File: src/rtl/cc_arb_pkg.sv
// cc_arb_pkg: op codes and FSM states for the L1 cache port arbiter.
// Shared by cc_port_arbiter and its round-robin picker.
package cc_arb_pkg;

  typedef enum logic [1:0] {
    OP_READ    = 2'b00,
    OP_WRITE   = 2'b01,
    OP_FLUSH   = 2'b10,
    OP_ILLEGAL = 2'b11
  } cc_op_e;

  typedef enum logic [1:0] {
    IDLE,
    ISSUE,
    WAIT,
    RESP
  } cc_arb_state_e;

endpackage

File: src/rtl/cc_rr_arbiter.sv
// cc_rr_arbiter: combinational round-robin pick starting at ptr.
// Yields a one-hot grant, its index and an any-valid flag.
module cc_rr_arbiter #(
  parameter int N  = 2,
  parameter int IW = $clog2(N)
) (
  input  logic [N-1:0]  req,
  input  logic [IW-1:0] ptr,
  output logic [N-1:0]  gnt,
  output logic [IW-1:0] gnt_idx,
  output logic          any_valid
);

  logic [IW-1:0] idx;

  always_comb begin
    gnt       = '0;
    gnt_idx   = '0;
    any_valid = 1'b0;
    idx       = '0;
    for (int i = 0; i < N; i++) begin
      idx = IW'((int'(ptr) + i) % N);
      if (!any_valid && req[idx]) begin
        any_valid = 1'b1;
        gnt[idx]  = 1'b1;
        gnt_idx   = idx;
      end
    end
  end

endmodule

File: src/rtl/cc_port_arbiter.sv
// cc_port_arbiter: shares one L1 cache controller between NUM_REQ ports.
// Optional WAIT timeout is enabled by defining CC_ARB_TIMEOUT_EN.
module cc_port_arbiter
  import cc_arb_pkg::*;
#(
  parameter int NUM_REQ = 2,
  parameter int ADDR_W  = 16,
  parameter int DATA_W  = 32
`ifdef CC_ARB_TIMEOUT_EN
  , parameter int TIMEOUT_CYC = 255
`endif
) (
  input  logic                        clk,
  input  logic                        rst,
  input  logic [NUM_REQ-1:0]          req_valid,
  output logic [NUM_REQ-1:0]          req_ready,
  input  logic [2*NUM_REQ-1:0]        req_op,
  input  logic [NUM_REQ*ADDR_W-1:0]   req_addr,
  input  logic [NUM_REQ*DATA_W-1:0]   req_wdata,
  output logic [NUM_REQ-1:0]          rsp_valid,
  output logic                        rsp_err,
  output logic [DATA_W-1:0]           rsp_rdata,
  output logic                        cc_read_c,
  output logic                        cc_write_c,
  output logic                        cc_flush,
  output logic [ADDR_W-1:0]           cc_address,
  output logic [DATA_W-1:0]           cc_data_mp_to_c,
  input  logic [DATA_W-1:0]           cc_data_c_to_mp,
  input  logic                        cc_done,
  output logic [$clog2(NUM_REQ)-1:0]  grant_id,
  output logic                        busy
);

  localparam int IW = $clog2(NUM_REQ);

  cc_arb_state_e state, state_nxt;
  cc_op_e        op_q, win_op;
  logic [IW-1:0]      rr_ptr, grant_q, win_idx;
  logic [NUM_REQ-1:0] win_oh;
  logic               any_valid, accept, tmo, issue;
  logic [ADDR_W-1:0]  addr_q;
  logic [DATA_W-1:0]  wdata_q, rdata_q;
  logic               err_q;

  cc_rr_arbiter #(
    .N  (NUM_REQ),
    .IW (IW)
  ) u_rr (
    .req       (req_valid),
    .ptr       (rr_ptr),
    .gnt       (win_oh),
    .gnt_idx   (win_idx),
    .any_valid (any_valid)
  );

  assign win_op = cc_op_e'(req_op[2*int'(win_idx) +: 2]);
  assign accept = (state == IDLE) && any_valid;

`ifdef CC_ARB_TIMEOUT_EN
  localparam int CW = $clog2(TIMEOUT_CYC + 1);
  logic [CW-1:0] wait_cnt;

  always_ff @(posedge clk) begin
    if (rst || state != WAIT) wait_cnt <= '0;
    else                      wait_cnt <= wait_cnt + 1'b1;
  end

  // a completion on the limit cycle wins over the timeout
  assign tmo = (state == WAIT) && !cc_done &&
               (wait_cnt == CW'(TIMEOUT_CYC - 1));
`else
  assign tmo = 1'b0;
`endif

  always_comb begin
    state_nxt = state;
    unique case (state)
      IDLE:    if (any_valid) state_nxt = ISSUE;
      ISSUE:   state_nxt = (op_q == OP_ILLEGAL) ? RESP : WAIT;
      WAIT:    if (cc_done || tmo) state_nxt = RESP;
      RESP:    state_nxt = IDLE;
      default: state_nxt = IDLE;
    endcase
  end

  always_ff @(posedge clk) begin
    if (rst) state <= IDLE;
    else     state <= state_nxt;
  end

  always_ff @(posedge clk) begin
    if (rst) begin
      rr_ptr  <= '0;
      grant_q <= '0;
      op_q    <= OP_READ;
      addr_q  <= '0;
      wdata_q <= '0;
      rdata_q <= '0;
      err_q   <= 1'b0;
    end else begin
      if (accept) begin
        grant_q <= win_idx;
        op_q    <= win_op;
        addr_q  <= req_addr[ADDR_W*int'(win_idx) +: ADDR_W];
        wdata_q <= (win_op == OP_WRITE) ?
                   req_wdata[DATA_W*int'(win_idx) +: DATA_W] : '0;
      end
      if (state == ISSUE && op_q == OP_ILLEGAL) begin
        rdata_q <= '0;
        err_q   <= 1'b1;
      end
      if (state == WAIT && (cc_done || tmo)) begin
        rdata_q <= (cc_done && op_q == OP_READ) ? cc_data_c_to_mp : '0;
        err_q   <= !cc_done;
      end
      if (state == RESP)
        rr_ptr <= (grant_q == IW'(NUM_REQ - 1)) ? '0 : grant_q + 1'b1;
    end
  end

  assign issue = !rst && (state == ISSUE);

  always_comb begin
    cc_read_c  = 1'b0;
    cc_write_c = 1'b0;
    cc_flush   = 1'b0;
    unique case (1'b1)
      issue && op_q == OP_READ:  cc_read_c  = 1'b1;
      issue && op_q == OP_WRITE: cc_write_c = 1'b1;
      issue && op_q == OP_FLUSH: cc_flush   = 1'b1;
      default: ;
    endcase
  end

  // outputs forced low while reset is held, before registers clear
  assign req_ready       = (!rst && state == IDLE) ? win_oh : '0;
  assign rsp_valid       = (!rst && state == RESP) ?
                           (NUM_REQ'(1) << grant_q) : '0;
  assign rsp_err         = !rst && err_q;
  assign rsp_rdata       = rst ? '0 : rdata_q;
  assign cc_address      = rst ? '0 : addr_q;
  assign cc_data_mp_to_c = rst ? '0 : wdata_q;
  assign grant_id        = rst ? '0 : grant_q;
  assign busy            = !rst && (state != IDLE);

endmodule

File: config.mk
export PLATFORM = asap7
export DESIGN_NAME = cc_port_arbiter
export DESIGN_NICKNAME = d
export VERILOG_FILES = /design/src/rtl/cc_arb_pkg.sv /design/src/rtl/cc_rr_arbiter.sv /design/src/rtl/cc_port_arbiter.sv
export SDC_FILE = /design/constraint.sdc
export NUM_CORES = 1
export LEC_CHECK = 0
export ABC_CLOCK_PERIOD_IN_PS = 300
export BUFFER_PORTS_ARGS = -buffer_cell BUFx2_ASAP7_75t_R
export CORE_MARGIN = 1
export CORE_UTILIZATION = 30
export CORNER = BC
export CTS_CLUSTER_DIAMETER = 5
export DETAILED_ROUTE_END_ITERATION = 6
export HOLD_SLACK_MARGIN = 5.0
export RECOVER_POWER = 25
export SYNTH_ARGS = -nofsm -noshare
export SYNTH_HDL_FRONTEND = slang
export SYNTH_SLANG_ARGS = --single-unit
File: constraint.sdc
# times in ps, capacitances in fF
create_clock -name clk -period 300 [get_ports clk]
set_input_delay 60 -clock clk [delete_from_list [all_inputs] [get_ports clk]]
set_output_delay 60 -clock clk [all_outputs]
set_load 5 [all_outputs]
; Yosys cells after proc, flatten, opt, wreduce, memory -nomap -nowiden
; Cells that the tools add are included.
[word_totals]
inputBits = 137
output_inout_bits = 90
reg_bits = 87
[classes]
n_addsub = 2
reduce_logical = 23
magnitude_cmp = 4
bitwise = 1
n_eq_ne = 9
shifts = 4
muxes = 34
[ops]
columns = cell, n
row1 = 2-to-1 mux 32 bit, 6
row2 = variable part select 64 x 7 -> 32 bit, 1
row3 = variable part select 32 x 6 -> 16 bit, 1
row4 = 2-to-1 mux 1 bit, 18
row5 = 2-to-1 mux 16 bit, 1
row6 = logical AND 1 bit, 15
row7 = 2-to-1 mux 2 bit, 6
row8 = == test 2 bit (second input constant), 4
row9 = one-hot mux 2 bit (4 select lines), 1
row10 = == test 2 x 1 -> 1 bit (second input constant), 3
row11 = zero test 2 bit, 2
row12 = less-than comparator 1 x 2 -> 1 bit (second input constant), 2
row13 = != test 2 bit (second input constant), 2
row14 = nonzero test 2 bit, 2
row15 = variable part select 4 x 3 -> 2 bit, 1
row16 = zero test 1 bit, 3
row17 = adder 1 bit (second input constant), 2
row18 = demux 1 bit (select 1 bit), 2
row19 = greater-or-equal comparator 1 bit (second input constant), 2
row20 = OR 2 bit, 1
row21 = AND reduction 2 bit, 1
row22 = left shift 1 x 1 -> 2 bit (first input constant), 1

; Depth between registers and ports, before layout
; Gate-level depths: netlist of the first run.
[depth]
ltp_word = 9
mapped_depth = 6
depth_no_buf = 4

; Modules after synthesis
; Synthesis of the first run repeated with hierarchy kept, for this count alone.
[unflattened]
hier_cells = 456
area_unflattened_um2 = 61.440
[modules_own_cells]
columns = mod, n_inst, seq_area_each_um2, cells_per_inst, area_per_inst_um2
row1 = cc_port_arbiter, 1, 25.369, 451, 60.974
row2 = cc_rr_arbiter, 1, 0.000, 5, 0.467

; Worst setup path after synthesis of the first run
; OpenSTA, ideal clock, no wires.
[synth_timing]
path_type = input to output
from = input port rst
to = output port busy
setup_slack_ps = 75.7
t_required_ps = 240.0
stages = 5
t_arrival_ps = 164.3
cell_sequence = BUFx6f BUFx6f BUFx6f BUFx2 NOR2x1
[synth_via]
elab_chain_cells = 2
[synth_rtl]
columns = element, line_no
row1 = from (decl), cc_port_arbiter.sv:14  ; input logic rst,
row2 = zero test 1 bit, cc_port_arbiter.sv:144  ; assign busy = !rst && (state != IDLE);
row3 = logical AND 1 bit, cc_port_arbiter.sv:144
row4 = to (decl), cc_port_arbiter.sv:31  ; output logic busy
; No other way between the ends.

; Worst setup path in the final report of the first run
[layout_timing]
from = register state[0]
to = output port req_ready[0]
[layout_via]
elab_chain_cells = 3
[layout_rtl]
columns = element, line_no
row1 = from (decl), cc_port_arbiter.sv:36  ; cc_arb_state_e state, state_nxt;
row2 = from (signal assigned), cc_port_arbiter.sv:88  ; else state <= state_nxt;
row3 = zero test 2 bit, cc_port_arbiter.sv:136  ; assign req_ready = (!rst && state == IDLE) ? win_oh : '0;
row4 = logical AND 1 bit, cc_port_arbiter.sv:136
row5 = 2-to-1 mux 2 bit, cc_port_arbiter.sv:136
row6 = to (decl), cc_port_arbiter.sv:16  ; output logic [NUM_REQ-1:0] req_ready,
; No other way between the ends.

==> impl_results.md, run 1 <==
* CTS HTree Levels at 3
* Final wirelength at 1.63 mm
* DR WL/cell at 2.12 um
* Die height at 16.5 um
* Worst EP required at 240 ps
* Status: finished, final reports clean
* Top-area cell type share of the netlist area at 40.5%
* Overflow after GRT at 0
* GRT Util Overall at 7.27%
* First-pass GRT wire length at 2.49 mm
* Crit path kind: reg2out
* 1st-iter DRT viols at 81
* Prevailing post-synth register cell: DFFHQNx1
* Setup Fix Bufs, Post-CTS at 0
* Post-synth net total at 597
* Gpl congestion at 0.564
* Setup_tns at 0 ps
* Seq/Total Area, Yosys at 40.5%
* Filler Cell Count at 993
* Setup crit end kind: primary output
* Worst-Margin Slew at 128 ps
* Hold depth at 2
* Min-delay src: cc_data_c_to_mp[1]
* Nets at 799
* Worst slew margin at 60.1%
* Initial Util at 30.4%
* Root buffer cell: BUFx4
* Clk Latency, worst-skew pair at 47 ps
* DR WL M4 at 173 um
* Num rows at 53
* Synth warn at 1
* R2r startpoint: state[0]
* Slew Viols, Final at 0
* RSZ-0062 raised after global routing: false
* Worst vdd ir at 3160 uV
* Share of cells above drive strength 1 at 47.9%
* Synth area leader: DFFHQNx1
* Synth Register Bits at 87
* Pwr Density at 13900 nW/um^2
* R2R cell count at 4
* R2r setup slk at 52 ps
* Synth cell count leaders: DFFHQNx1 (87), NOR2x1 (86), AND3x1 (53), AO21x1 (53), AO22x1 (34)
* Pre-antenna DRT Iters at 3
* Final setup vio count at 0
* Async S/R FF share, synth at 0%
* CTS tree: built
* Half-perimeter wire length after placement at 1.24 mm
* Port Buffer Count at 226
* Vias per cell at 6.60
* Max clock buf depth at 2
* Hold_buf cts at 0
* Hold EP: rdata_q[1]
* P_leak at 0.0482 uW
* Worst Skew at 2.55 ps
* Most common cell in the netlist: DFFHQNx1
* Diode count at 0
* Worst Path Arrival at 200 ps
* WL M3 at 713 um
* Area Overhead vs Synth at 29.4%
* CP max FO at 9
* Via count at 5095
* Worst R2R End: addr_q[2]
* Clk slew on worst S/H paths at 20 ps
* Clock buffer count from CTS at 9
* Minimum clock period after layout at 260 ps
* Vias in the first global route at 5058
* Netlist cell types at 27
* Pin count of the biggest net entering global routing at 40
* DRC viols at 0
* Final hold violation count at 0
* Area contributors post-synth: DFFHQNx1 (40%), NOR2x1 (12%), AND3x1 (7.4%)
* Syn_area_per_cell at 0.136 um^2
* Placeable Area at 206 um^2
* Cells after Synth at 460
* Period utilisation layout at 86.7%
* Routed Antenna Nets at 0
* M2 WL at 612 um
* Resize count post-CTS at 0
* Sink Count at 87
* Die Area at 271 um^2
* HP Class: in2reg
* Final Power at 1130 uW
* I/O pin count at 227
* Post-synth design cell area at 62.7 um^2
* Setup crit start kind: register
* Die Span X at 16.5 um
* Fmax at 3.85 GHz
* Max-Cap Viols at 0
[power by group]
| group | total, uW | internal (uW) | switching [uW] | leakage, uW |
|---|---|---|---|---|
| logic | 280 | 132 | 148 | 0.0320 |
| registers | 510 | 486 | 24.0 | 0.0142 |
| clock network | 341 | 195 | 146 | 0.00196 |
| total | 1130 | 813 | 318 | 0.0482 |
[per-layer routing]
| metal | GRT usage [%] | up-vias | share of wire, % |
|---|---|---|---|
| M2 | 15.3 | 2601 | 37 |
| M1 | - | 2029 | - |
| M6 | 0 | 0 | 0 |
| M4 | 3.24 | 133 | 11 |
| M3 | 13.7 | 332 | 44 |
| M5 | 3.69 | 0 | 8.2 |
| M7 | 0 | - | 0 |
[flip-flops by register name, indices dropped and copies added, names as in the netlist]
name and flops:
op_q 2, addr_q 16, rr_ptr 1, err_q 1, grant_q 1, wdata_q 32, state 2, rdata_q 32
[logic make-up (layout without fill, tap and decap cells)]
| group | count (synthesis) | in the layout | share of synthesized area, % |
|---|---|---|---|
| AND/OR/NAND/NOR | 172 | 172 | 24.7 |
| AO/OA/AOI/OAI | 144 | 144 | 26.5 |
| flip-flops | 87 | 87 | 40.5 |
| buffers and inverters | 56 | 262 | 8.03 |
| XOR/XNOR | 1 | 1 | 0.256 |
[worst max-delay path, cell delays in order, from the launching register on]
cell,delay [ps]
DFFHQNx1,61
AND2x4,28
AND2x4,15
OA211x2,26
BUFx2,20
[cell usage in the layout (no fill, tap or decap), types with 2 or more instances in the layout]
master	count
BUFx2	229
DFFHQNx1	87
NOR2x1	86
AND3x1	53
AO21x1	53
AO22x1	34
AO22x2	30
OA211x2	22
NAND2x1	19
INVx1	9
BUFx4	9
BUFx3	5
AND4x1	4
BUFx6f	4
OA21x2	3
BUFx12	3
AND2x4	2
OR4x2	2
OR2x2	2
[through the flow]
| stage | instance area (um^2) | worst slack [ps] | instances | util [%] | hold slack (ps) |
|---|---|---|---|---|---|
| floorplan | 62.7 | 75.7 | 460 | - | 48.9 |
| detailed placement | 79.0 | 54.5 | 757 | 38.3 | 47.8 |
| global route | 81.1 | 32.1 | 772 | 39.3 | 18.0 |
| global placement | 79.0 | 56.2 | 757 | 38.3 | 48.6 |
| CTS | 81.3 | 38.1 | 772 | 39.4 | 20.1 |
| finish | 81.1 | 40.0 | 772 | 39.3 | 22.0 |
[how the worst max path moves through the flow]
stage | startpoint | to | slack (ps)
floorplan | rst | busy | 76
global placement | req_valid[1] | req_ready[1] | 56
detailed placement | req_valid[1] | req_ready[1] | 55
CTS | state[0] | req_ready[0] | 38
global route | state[0] | req_ready[0] | 32
finish | state[0] | req_ready[0] | 40
[area by class of cell]
class	count	area [um^2]	area share (%)
clock buffer	15	2.25	2.77
inverter	10	0.539	0.665
multi-input combinational	317	32.2	39.7
sequential	87	25.4	31.3
tap	106	3.09	3.81
timing repair buffer	237	17.6	21.8
Power figures use the tool's default switching activity.
==> inputs of run 2 (changes only) <==
--- a/config.mk
+++ b/config.mk
@@ -8,7 +8,7 @@
 export ABC_CLOCK_PERIOD_IN_PS = 300
 export BUFFER_PORTS_ARGS = -buffer_cell BUFx2_ASAP7_75t_R
 export CORE_MARGIN = 1
-export CORE_UTILIZATION = 30
+export CORE_UTILIZATION = 28
 export CORNER = BC
 export CTS_CLUSTER_DIAMETER = 5
 export DETAILED_ROUTE_END_ITERATION = 6
==> run 2 against run 1 <==
Net effect: final area increased by 0.41%; first-iteration DRC count decreased by 23%; global-route usage decreased by 0.23 points; clock power decreased by 8.8%; register-to-register slack got worse by 2 ps; cell count increased by 0.78%; clock skew increased by 0.87 ps; sequential cell count unchanged; non-clock buffer count increased by 1; largest cell class unchanged.
==> impl_results.md, run 2 (synthesis results as in run 1) <==
* Status: finished, final reports clean
* Fmax at 3.72 GHz
* I/O pin count at 227
* Die height at 17.0 um
* Vias in the first global route at 5240
* Vias per cell at 6.71
* Setup Fix Bufs, Post-CTS at 0
* Pin count of the biggest net entering global routing at 42
* Setup crit start kind: register
* Fin cells at 778
* Pre-antenna DRT Iters at 3
* Worst Path Arrival at 209 ps
* GRT Util Overall at 7.05%
* Resize count post-CTS at 0
* First-pass GRT wire length at 2.58 mm
* Die Area at 288 um^2
* Filler Cell Count at 1055
* Register area at 25.4 um^2
* Num rows at 55
* Gpl congestion at 0.548
* Placeable Area at 221 um^2
* P_leak at 0.0482 uW
* Root buffer cell: BUFx4
* Clock buffer count from CTS at 9
* Die Span X at 17.0 um
* DR WL M4 at 167 um
* Pwr Density at 13500 nW/um^2
* Half-perimeter wire length after placement at 1.30 mm
* M2 WL at 673 um
* Commonest cells after routing, fill and taps aside: BUFx2 (227), DFFHQNx1 (87), NOR2x1 (86), AND3x1 (53), AO21x1 (53)
* Min-delay src: cc_data_c_to_mp[10]
* Clk slew on worst S/H paths at 23 ps
* HP Class: in2reg
* Initial Util at 28.3%
* Worst Skew at 3.42 ps
* Crit path kind: reg2out
* Final setup vio count at 0
* R2R cell count at 4
* Largest regs: rdata_q: 32 flops, wdata_q: 32 flops, addr_q: 16 flops
* Final hold violation count at 0
* Setup crit end kind: primary output
* Worst vdd ir at 3000 uV
* Setup_tns at 0 ps
* Hold EP: rdata_q[10]
* R2r startpoint: state[1]
* Routed Antenna Nets at 0
* CP max FO at 12
* Clk Latency, worst-skew pair at 49 ps
* Sink Count at 87
* Area Overhead vs Synth at 29.9%
* Diode count at 0
* Final wirelength at 1.71 mm
* 1st-iter DRT viols at 62
* Minimum clock period after layout at 269 ps
* Max clock buf depth at 2
* Worst EP required at 240 ps
* DR WL/cell at 2.20 um
* Slew Viols, Final at 0
* R2r setup slk at 50 ps
* CTS HTree Levels at 3
* Nets at 800
* Port Buffer Count at 226
* Period utilisation layout at 89.5%
* RSZ-0062 raised after global routing: false
* CP startpoint: state[1]
* Most common cell after layout, fill and taps aside: BUFx2
* Worst slew margin at 66.8%
* CTS tree: built
* Worst R2R End: wdata_q[0]
* Dpl cells at 762
* Share of cells above drive strength 1 at 48.1%
* Max-Cap Viols at 0
* DRC viols at 0
* Overflow after GRT at 0
* WL M3 at 740 um
* Multi-input logic area at 32.2 um^2
* Via count at 5220
* Hold_buf cts at 0
* Worst-Margin Slew at 106 ps
* Hold depth at 2
run 2: stage by stage:
stage	area [um^2]	util, %	setup WS (ps)	hold slack (ps)	power (uW)
final	81.4	36.8	31.4	19.5	1100
after global routing	81.4	36.8	22.4	15.5	1130
after CTS	81.6	36.9	27.7	18.3	1110
after detailed placement	79.4	35.9	62.6	48.8	811
after global placement	79.4	35.9	64.6	49.4	808
after floorplan	62.7	-	75.7	48.9	745
run 2: critical path, stage by stage, from the launching register on:
cell      delay, ps
DFFHQNx1         66
AND2x4           31
AND2x4           15
OA211x2          27
BUFx2            20
run 2: power by group:
part,internal (uW),leakage [uW],total [uW],switching (uW)
registers,485,0.0142,512,27.4
logic,133,0.0323,278,145
clock network,143,0.00162,311,169
total,761,0.0482,1100,341
run 2: cell type report:
| type | count | area share [%] |
|---|---|---|
| Multi-Input combinational cell | 317 | 39.6 |
| Sequential cell | 87 | 31.2 |
| Timing Repair Buffer | 238 | 22.0 |
| Tap cell | 110 | 3.94 |
| Clock buffer | 12 | 1.95 |
| Clock inverter | 4 | 0.734 |
| Inverter | 10 | 0.662 |
run 2: per-layer routing:
metal  up-vias  track usage [%]  share of wire [%]
M1        2032                -                  -
M2        2683             15.4                 39
M3         361             13.1                 43
M4         144             2.85                9.8
M5           0             3.38                7.5
M6           0                0                  0
M7           -                0                  0
run 2: how the worst max path moves through the flow:
stage | to | slack [ps] | cells after the start
2_1_floorplan | busy | 76 | 5
5_1_grt | req_ready[0] | 22 | 4
3_3_place_gp | req_ready[0] | 65 | 5
6_report | req_ready[0] | 31 | 4
3_5_place_dp | wdata_q[16] | 63 | 5
4_1_cts | req_ready[0] | 28 | 4
